`config.mk`:
```
export PLATFORM = asap7
export DESIGN_NAME = secmem_scanner
export DESIGN_NICKNAME = d
export VERILOG_FILES = /design/src/rtl/secmem_pkg.sv /design/src/rtl/secmem_scanner.sv
export SDC_FILE = /design/constraint.sdc
export NUM_CORES = 1
export LEC_CHECK = 0
export BUFFER_PORTS_ARGS = -buffer_cell BUFx2_ASAP7_75t_R
export CAP_MARGIN = 10
export CORE_AREA = 1.5 1.5 7.9 8.1
export CORNER = WC
export DETAILED_ROUTE_END_ITERATION = 8
export DIE_AREA = 0 0 9.4 9.6
export PLACE_DENSITY = 0.82
export SYNTH_ARGS = -nofsm -noshare
export SYNTH_HDL_FRONTEND = slang
export SYNTH_SLANG_ARGS = --single-unit
```
`constraint.sdc`:
```
# times in ps, capacitances in fF
create_clock -name clk -period 800 [get_ports clk]
set_input_delay 40 -clock clk [delete_from_list [all_inputs] [get_ports clk]]
set_output_delay 40 -clock clk [all_outputs]
set_load 2 [all_outputs]
```
`src/rtl/secmem_pkg.sv`:
```
// secmem_pkg: shared widths, mask byte and scanner state type for the secure memory path.
package secmem_pkg;
  localparam int ADDR_W = 5;
  localparam int DATA_W = 8;
  localparam logic [DATA_W-1:0] MASK_BYTE = 8'h3F;
  typedef enum logic [1:0] {IDLE, SETTLE, PRESENT, DONE} scan_state_t;
endpackage

```
`src/rtl/secmem_scanner.sv`:
```
// secmem_scanner: sweeps secure_memory over an address range and hands each settled byte downstream.
module secmem_scanner
  import secmem_pkg::*;
#(
  parameter logic [ADDR_W-1:0] ADDR_FIRST = 5'd0,
  parameter logic [ADDR_W-1:0] ADDR_LAST = 5'd31,
  parameter int SETTLE = 2
) (
  input  logic              clk,
  input  logic              rst_n,
  input  logic              start,
  input  logic              abort,
  output logic [ADDR_W-1:0] mem_address,
  input  logic [DATA_W-1:0] mem_value,
  output logic [DATA_W-1:0] out_data,
  output logic [ADDR_W-1:0] out_addr,
  output logic              out_valid,
  input  logic              out_ready,
  output logic              busy,
  output logic              done,
  output logic [ADDR_W:0]   byte_count
);
  if (SETTLE < 1 || SETTLE > 15) begin : g_bad_settle
    $error("secmem_scanner: SETTLE must lie in 1..15");
  end
  // The parameter SETTLE hides the state of the same name, so the state is reached through the package.
  localparam scan_state_t S_SETTLE = secmem_pkg::SETTLE;
  localparam logic [3:0] CNT_INIT = 4'(SETTLE - 1);
  scan_state_t state, state_n;
  logic [3:0] cnt;
  logic last, go, smp, hs;
  always_comb begin
    last = mem_address == ADDR_LAST;
    go = !abort && state == IDLE && start;
    smp = !abort && state == S_SETTLE && cnt == 4'd0;
    hs = !abort && state == PRESENT && out_ready;
    state_n = abort ? IDLE :
              go ? S_SETTLE :
              smp ? PRESENT :
              hs ? (last ? DONE : S_SETTLE) :
              state == DONE ? IDLE : state;
  end
  assign out_valid = state == PRESENT;
  assign busy = state != IDLE;
  assign done = state == DONE;
  always_ff @(posedge clk or negedge rst_n) begin
    if (!rst_n) state <= IDLE;
    else state <= state_n;
  end
  always_ff @(posedge clk or negedge rst_n) begin
    if (!rst_n) begin
      mem_address <= '0;
      cnt <= '0;
      out_data <= '0;
      out_addr <= '0;
      byte_count <= '0;
    end else begin
      if (go || (hs && !last)) begin
        mem_address <= go ? ADDR_FIRST : mem_address + 1'b1;
        cnt <= CNT_INIT;
      end else if (!abort && state == S_SETTLE && cnt != 4'd0) cnt <= cnt - 4'd1;
      if (smp) begin
        out_data <= mem_value;
        out_addr <= mem_address;
      end
      if (go || hs) byte_count <= go ? '0 : byte_count + 6'd1;
    end
  end
endmodule

```
Yosys cells after proc, flatten, opt, wreduce, memory -nomap -nowiden
Index checks and enable logic that the tools add are counted.

word-level totals
  flip-flop bits (word level) = 30
  bits in latches = 0
  bits in writable memories = 0
  ROM bits = 0
  bits of input ports = 13
  output and inout bits = 27
  word-level logic and storage cells = 41
  memories kept = 0

cells by class
  add/sub/neg operators = 3
  $mul = 0
  divide/modulo/power cells = 0
  $lt $le $gt $ge = 0
  eq/ne operators = 4
  shift-type cells = 0
  mux-type cells = 10
  bitwise gates (word level) = 0
  reductions and logical operators = 18

operator list
  operator                                          number
  2-to-1 mux 2 bit                                  6
  logical AND 1 bit                                 8
  2-to-1 mux 4 bit                                  2
  adder 6 x 1 -> 6 bit, second input constant       1
  2-to-1 mux 6 bit                                  1
  adder 5 x 1 -> 5 bit, second input constant       1
  == test 5 bit, second input constant              1
  2-to-1 mux 5 bit                                  1
  nonzero test 5 bit                                1
  == test 2 bit, second input constant              2
  logical NOT 4 bit                                 1
  nonzero test 2 bit                                2
  nonzero test 4 bit                                1
  subtractor 4 x 1 -> 4 bit, second input constant  1
  == test 2 x 1 -> 1 bit, second input constant     1
  logical NOT 1 bit                                 2
  logical NOT 2 bit                                 1
  logical OR 1 bit                                  2

Depth between registers and ports, before layout
Gate-level depths: netlist of the first run.

  word-level depth = 7
  mapped depth = 7
  gate-level depth less buffers = 5

Worst setup path before layout of the first run
OpenSTA, ideal clock, no wires.

  path type = register to register
  start point = register state[0]
  end point = register byte_count[5]
  library setup time = 37.3 ps
  arrival time = 368.0 ps
  data required time = 762.7 ps
  path slack = 394.7 ps
  cell stages (with the launch flop) = 7
  buffers on the path = 1
  period minus slack after synthesis = 405.3 ps
  cell sequence = DFFASRHQNx1 BUFx6f INVx3 OR5x1 OR4x1 OR3x1 AOI21x1

on the way
  cells in the longest elaborated chain, start to end = 4
  elaborated cells on any way between the ends = 8
  those cells by class = eq/ne (1); mux (1); reduce/logical (6)

RTL lines
  what                                                       RTL line                                    text
  start, declared                                            secmem_scanner.sv:29                        scan_state_t state, state_n;
  start signal, assigned                                     secmem_scanner.sv:48                        else state <= state_n;
  logical NOT 2 bit or == test 2 bit (tied branches)         secmem_scanner.sv:34, secmem_scanner.sv:36
  logical AND 1 bit, on equally long branches (2 in series)  secmem_scanner.sv:34, secmem_scanner.sv:36
  2-to-1 mux 6 bit or logical OR 1 bit (tied branches)       secmem_scanner.sv:66                        if (go || hs) byte_count <= go ? '0 : byte_count + 6'd1;
  end signal, assigned                                       secmem_scanner.sv:66
  end, declared                                              secmem_scanner.sv:21                        output logic [ADDR_W:0] byte_count

Parallel ways exist; a longest one is shown, timed or not.
A chain may end at the register's enable or synchronous reset.

Worst setup path after layout of the first run
  start point = register state[0]
  end point = register cnt[0]

on the way
  cells in the longest elaborated chain, start to end = 6
  elaborated cells on any way between the ends = 13
  those cells by class = eq/ne (2); mux (1); reduce/logical (10)

RTL lines
  what                                                    RTL line              text
  == test 2 bit                                           secmem_scanner.sv:36  hs = !abort && state == PRESENT && out_ready;
  logical AND 1 bit (2 in series)                         secmem_scanner.sv:36
  logical AND 1 bit                                       secmem_scanner.sv:58  if (go || (hs && !last)) begin
  logical OR 1 bit                                        secmem_scanner.sv:58
  2-to-1 mux 4 bit or nonzero test 2 bit (tied branches)  n/a
  end signal, assigned                                    secmem_scanner.sv:61  end else if (!abort && state == S_SETTLE && cnt != 4'd0) cnt <= cnt - 4'd1;
  end, declared                                           secmem_scanner.sv:30  logic [3:0] cnt;

Parallel ways exist; a longest one is shown, timed or not.

==> impl_metrics.yaml, run 1 <==
status:
  status: "finished clean"
hold_path:
  hp-class: "input pin to register"
finish:
  num-fill-cells: 243
  area_growth_syn_to_layout_pct: 23.8
  stdcell_count: 277
  final_nets: 243
  fin_area_um2: 27.7
  final_common_cell: "BUFx2"
  final_layout_size_suffix_gt1_share_pct: 29.7
  diodes: 0
  final_cell_mix: "BUFx2, INVx1, DFFASRHQNx1, TIEHIx1, NAND2x1"
  final_core_util_pct: 67.1
die:
  die_h_um: 9.60
  rows: 24
  coreArea_um2: 41.3
  pin_count: 40
  die_x_um: 9.40
  die-area_um2: 90.2
  initial_utilization_pct: 54.2
synthesis:
  syn_area_um2: 22.4
  ys_ff_latch: 30
  synthTopCellsByArea: "DFFASRHQNx1, INVx1, NAND2x1, AND3x1, AO21x1"
  synthCells: 164
  yosys.area.top_type_share_pct: 50.8
  ys_seq_area_share_pct: 50.8
  yosysTopAreaCell: "DFFASRHQNx1"
  ys_warn_count: 1
  synth_cell_types: 24
  synth.avg_cell_area_um2: 0.137
global_routing:
  grt_pass1_wl_um: 641
  overflow: 0
  first_global_vias: 1437
  track_usage_pct: 5.61
  grt_max_degree: 31
sta:
  finalMaxSlewViolations: 0
  hold_viol: 0
  rsz0062_at_grt: "no"
  tightest_slew_ps: 198
  relSlewSlack_pct: 38.2
  period_needed_ps: 469
  timing.final.crit_share_pct: 58.6
  setup_violations: 0
  fmax_ghz: 2.13
  holdWs_ps: 11.1
  fin_worst_skew_ps: 6.24
  setup_ws_ps: 331
  setup_tns_ps: 0
detailed_routing:
  vias: 1600
  via_per_inst: 5.78
  wl_m2_um: 139
  drt_iter0_markers: 12
  routedWlPerCell_um: 1.42
  m4WireLength_um: 48
  drc: 0
  wl_m3_um: 175
  wl_um: 394
  ant_nets: 0
  drtPass1Iterations: 2
clock_tree:
  cts_resized: 0
  clock_tree.buffer_depth: 2
  clk_pin_slew_ps: 40
  cts_sinks: 30
  clockRootBuffer: "BUFx2"
  cts_tree: "done"
  cts_max_level: 2
  cts_made_buffers: 5
  clkLatencyLatePin_ps: 72
placed_design:
  portBuffers: 39
  place.gp.congestion: 0.508
  place_area_um2: 27.1
  dp_worst_setup_slack_ps: 346
  post-place-cells: 270
  hpwl_um: 306
critical_path:
  slowest_delay_ps: 143
  slowest_stage: "DFFASRHQNx1"
  worstSetupStartpointType: "register"
  crit_required_ps: 843
  cp.buffers_inverters: 1
  path_max_fanout: 12
  cp_top_family: "simple AND/OR/NAND/NOR gates"
  worstPathCellList: "INVx3 > AND4x1 > AND2x2 > OR4x1 > OA21x2"
  worstSetupEndpointType: "register"
  worst-setup-path-type: "register to register"
  crit_arrival_ps: 512
run:
  cap_violations: 0
pwr:
  power.total_uw: 97.0
  ir_drop_v: 0.000739
  p_leak_nw: 282
  power_density_mw_per_mm2: 3500
-- worst register-to-register path: stages, from the launching register on --
cell and delay (ps):
DFFASRHQNx1 143, INVx3 37, AND4x1 105, AND2x2 84, OR4x1 40, OA21x2 31
-- Yosys cell counts (all sizes together) --
library cell and instances:
TIEHI 1, BUF 10, DFFASRHQN 30, AO21 11, AOI21 2, AOI22 1
INV 34, NAND2 14, OA211 3, OR5 3, AOI211 1, OA21 7
OAI21 3, OR3 9, AND3 12, XNOR2 2, AND2 10, OR4 6
NOR2 2, AND4 2, AND5 1
-- routing by layer --
metal	track usage [%]	vias up	share of wire [%]
M1	-	626	-
M2	11.5	840	35
M3	10.2	97	44
M4	3.17	35	12
M5	2.79	2	7.6
M6	0	0	0
M7	0	-	0
-- final cells by class --
| cell class | instances | area, um^2 | area share (%) |
|---|---|---|---|
| multi-input combinational | 89 | 8.66 | 31.2 |
| tie | 30 | 1.31 | 4.73 |
| clock buffer | 6 | 0.539 | 1.95 |
| sequential | 30 | 11.4 | 41.0 |
| inverter | 34 | 1.52 | 5.47 |
| timing repair buffer | 40 | 2.92 | 10.5 |
| tap | 48 | 1.40 | 5.05 |
-- final timing paths --
| path | start | endpoint | slack (ps) | cells past startpoint |
|---|---|---|---|---|
| setup / recovery | state[0] | cnt[0] | 331 | 5 |
| max in group asynchronous | rst_n | byte_count[3] | 733 | 2 |
| hold reg to reg | out_data[3] | out_data[3] | 101 | 2 |
| setup reg to reg | state[0] | cnt[0] | 331 | 5 |
| min in group asynchronous | rst_n | out_data[6] | 19 | 2 |
| hold / removal | mem_value[2] | out_data[2] | 11 | 3 |
-- sequential cells by signal, summed over array words and instances, names as in the netlist --
signal,count
byte_count,6
cnt,4
mem_address,5
out_addr,5
out_data,8
state,2
-- report_power, final --
group	internal, mW	total (mW)	switching, mW	leakage, nW
Combinational	0.0174	0.0361	0.0185	213
Clock	0.00826	0.0187	0.0104	8.02
Sequential	0.0385	0.0422	0.00372	61.1
-- kinds of logic after synthesis --
logic type	count (synthesis)	synth area share, %
simple gates	59	24.1
compound gates	28	13.1
xor+xnor	2	1.50
other cells	1	0.195
flops	30	50.8
buf+inv	44	10.4
-- repair_timing --
| action | CTS | global route |
|---|---|---|
| endpoints found under the hold margin | 21 | 0 |
| setup buffers | 0 | 0 |
| hold buffers | 1 | 0 |
Power figures use the tool's default switching activity.
==> inputs of run 2 (changes only) <==
--- a/config.mk
+++ b/config.mk
@@ -5,13 +5,14 @@
 export SDC_FILE = /design/constraint.sdc
 export NUM_CORES = 1
 export LEC_CHECK = 0
+export ABC_AREA = 1
 export BUFFER_PORTS_ARGS = -buffer_cell BUFx2_ASAP7_75t_R
 export CAP_MARGIN = 10
-export CORE_AREA = 1.5 1.5 7.9 8.1
+export CORE_AREA = 1.5 1.5 8.6 8.8
 export CORNER = WC
 export DETAILED_ROUTE_END_ITERATION = 8
-export DIE_AREA = 0 0 9.4 9.6
-export PLACE_DENSITY = 0.82
+export DIE_AREA = 0 0 10.1 10.3
+export PLACE_DENSITY = 0.76
 export SYNTH_ARGS = -nofsm -noshare
 export SYNTH_HDL_FRONTEND = slang
 export SYNTH_SLANG_ARGS = --single-unit
==> constraint.sdc (replaced) <==
# times in ps, capacitances in fF
create_clock -name clk -period 425 [get_ports clk]
set_input_delay 21.25 -clock clk [delete_from_list [all_inputs] [get_ports clk]]
set_output_delay 21.25 -clock clk [all_outputs]
set_load 2 [all_outputs]
==> run 2 against run 1 <==
First-iteration DRC count up 75%. Via count up 8.1%. Non-clock buffer count up 28. Global-route usage down 0.071 points. Largest cell class unchanged. Synthesized cell count up 6.1%. Sequential cell count unchanged. Clock-buffer cell count unchanged. Largest power group is now combinational cells. Power up 130%. Cell count up 18%. Die area up 15%.
==> impl_metrics.yaml, run 2 <==
pwr:
  power.total_uw: 221
  swShare_pct: 38.8
  power_frac_comb_pct: 42.2
  p_int_uw: 135
  p_switching_uw: 85.9
  p_seq_share_pct: 39.5
  power_density_mw_per_mm2: 6880
  p_clk_share_pct: 18.3
  p_leak_nw: 331
  ir_drop_v: 0.00170
synthesis:
  syn_area_um2: 24.3
  ys_ff_latch: 30
  yosysTopAreaCell: "DFFASRHQNx1"
  synth_cell_types: 27
  yosys.area.top_type_share_pct: 46.8
  yosysMostFrequentCell: "INVx1"
  synthCells: 174
  synth_commonest_cells: "INVx1, NAND2x1, DFFASRHQNx1"
  ys_seq_area_share_pct: 46.8
  ys.flop_type: "DFFASRHQNx1"
  postSynth.asyncResetShare_pct: 100
  synth.avg_cell_area_um2: 0.140
  synthTopCellsByArea: "DFFASRHQNx1, NAND2x1, INVx1, NOR2x1, OA21x2"
  ys_warn_count: 1
finish:
  diodes: 0
  multiInputGateArea_um2: 10.6
  ff_latch_area_um2: 11.4
  final_common_cell: "BUFx2"
  final_nets: 287
  stdcell_count: 327
  area_growth_syn_to_layout_pct: 32.4
  largest_registers: "out_data: 8 flops, byte_count: 6 flops"
  top_register: "out_data"
  largest_reg_flops: 8
  final_core_util_pct: 64.7
  final_cell_mix: "BUFx2, INVx1, NAND2x1"
  fin_area_um2: 32.1
  num-fill-cells: 295
  final_layout_size_suffix_gt1_share_pct: 38.5
global_routing:
  track_usage_pct: 5.54
  grt_max_degree: 28
  first_global_vias: 1596
  grt_pass1_wl_um: 734
  overflow: 0
placed_design:
  hpwl_um: 329
  dp_worst_setup_slack_ps: 29.6
  place_area_um2: 29.8
  place.gp.congestion: 0.500
  post-place-cells: 296
  portBuffers: 39
critical_path:
  crit_arrival_ps: 452
  worstSetupEndpointType: "register"
  worst-setup-path-type: "register to register"
  cp.buffers_inverters: 1
  crit_required_ps: 473
  slowest_stage: "DFFASRHQNx1"
  cp_top_family: "flip-flops"
  path_max_fanout: 7
  crit_top_cell: "NAND2x1"
  slowest_delay_ps: 138
  worstPathCellList: "NAND2x1 > OR3x1 > BUFx2 > OA21x2 > NAND2x1 > NAND2x1"
  worstSetupStartpointType: "register"
hold_path:
  hp-class: "input pin to register"
clock_tree:
  clkLatencyLatePin_ps: 76
  cts_max_level: 2
  clockRootBuffer: "BUFx2"
  cts_sinks: 30
  cts_setup_buffers: 0
  cts_resized: 0
  cts_tree: "done"
  cts_made_buffers: 5
  clk_pin_slew_ps: 47
  clock_tree.buffer_depth: 2
detailed_routing:
  wl_um: 442
  ant_nets: 0
  drt_iter0_markers: 21
  drtPass1Iterations: 2
  vias: 1729
  via_per_inst: 5.29
  drc: 0
  routedWlPerCell_um: 1.35
die:
  die-area_um2: 104
  coreArea_um2: 49.7
  rows: 26
  pin_count: 40
  die_x_um: 10.1
  initial_utilization_pct: 48.9
  die_h_um: 10.3
status:
  status: "finished clean"
run:
  cap_violations: 0
sta:
  setup_violations: 0
  period_needed_ps: 404
  setup_tns_ps: 0
  setup_ws_ps: 20.7
  fin_worst_skew_ps: 7.58
  rsz0062_at_grt: "no"
  holdWs_ps: 6.32
  relSlewSlack_pct: 43.6
  fmax_ghz: 2.47
  finalMaxSlewViolations: 0
  timing.final.crit_share_pct: 95.1
  tightest_slew_ps: 181
  hold_viol: 0
## run 2: cells by family after synthesis
kind of cell           count (synthesis)  synth area share [%]
other                                  1                 0.180
AO/OA/AOI/OAI                         24                  10.3
AND/OR/NAND/NOR                       77                  32.0
flip-flops                            30                  46.8
buffers and inverters                 40                  9.36
XOR/XNOR                               2                  1.32
## run 2: power by group through the flow
stage	sequential (mW)	combinational (mW)	clock, mW
2_1_floorplan	0.0881	0.0682	0
4_1_cts	0.0875	0.0944	0.0410
5_1_grt	0.0886	0.0994	0.0431
3_3_place_gp	0.0888	0.0907	0
6_report	0.0875	0.0934	0.0404
3_5_place_dp	0.0891	0.0914	0
## run 2: worst paths after layout
check | startpoint | endpoint | slack, ps | depth (start not counted)
max in group asynchronous | rst_n | byte_count[4] | 312 | 5
hold / removal | out_ready | state[1] | 6 | 4
setup reg to reg | state[1] | mem_address[2] | 21 | 6
min in group asynchronous | rst_n | byte_count[5] | 24 | 5
setup / recovery | state[1] | mem_address[2] | 21 | 6
hold reg to reg | out_addr[3] | out_addr[3] | 101 | 2
## run 2: final cells by class
class                           count  area share [%]
Timing Repair Buffer               68            15.6
Sequential cell                    30            35.4
Inverter                           36            5.08
Tie cell                           30            4.08
Multi-Input combinational cell    103            33.0
Clock inverter                      2           0.454
Clock buffer                        6            1.68
Tap cell                           52            4.72
## run 2: repair_timing
item / in CTS / in global routing
endpoints found under the setup margin: 0 / 0
endpoints found under the hold margin: 39 / 0
hold buffers: 23 / 0
## run 2: worst register-to-register path, delay by kind of cell, from the launching register on
kind            cells  stage delay [ps]
compound gates      1               41
flops               1              138
buf+inv             1               62
simple gates        4              136
## run 2: metal layers
metal	global-route usage (%)	up-vias	wire length [um]
M1	-	696	-
M2	11.7	911	162
M3	10.3	89	209
M4	2.41	33	39
M5	2.86	0	31
M6	0	0	0
M7	0	-	0
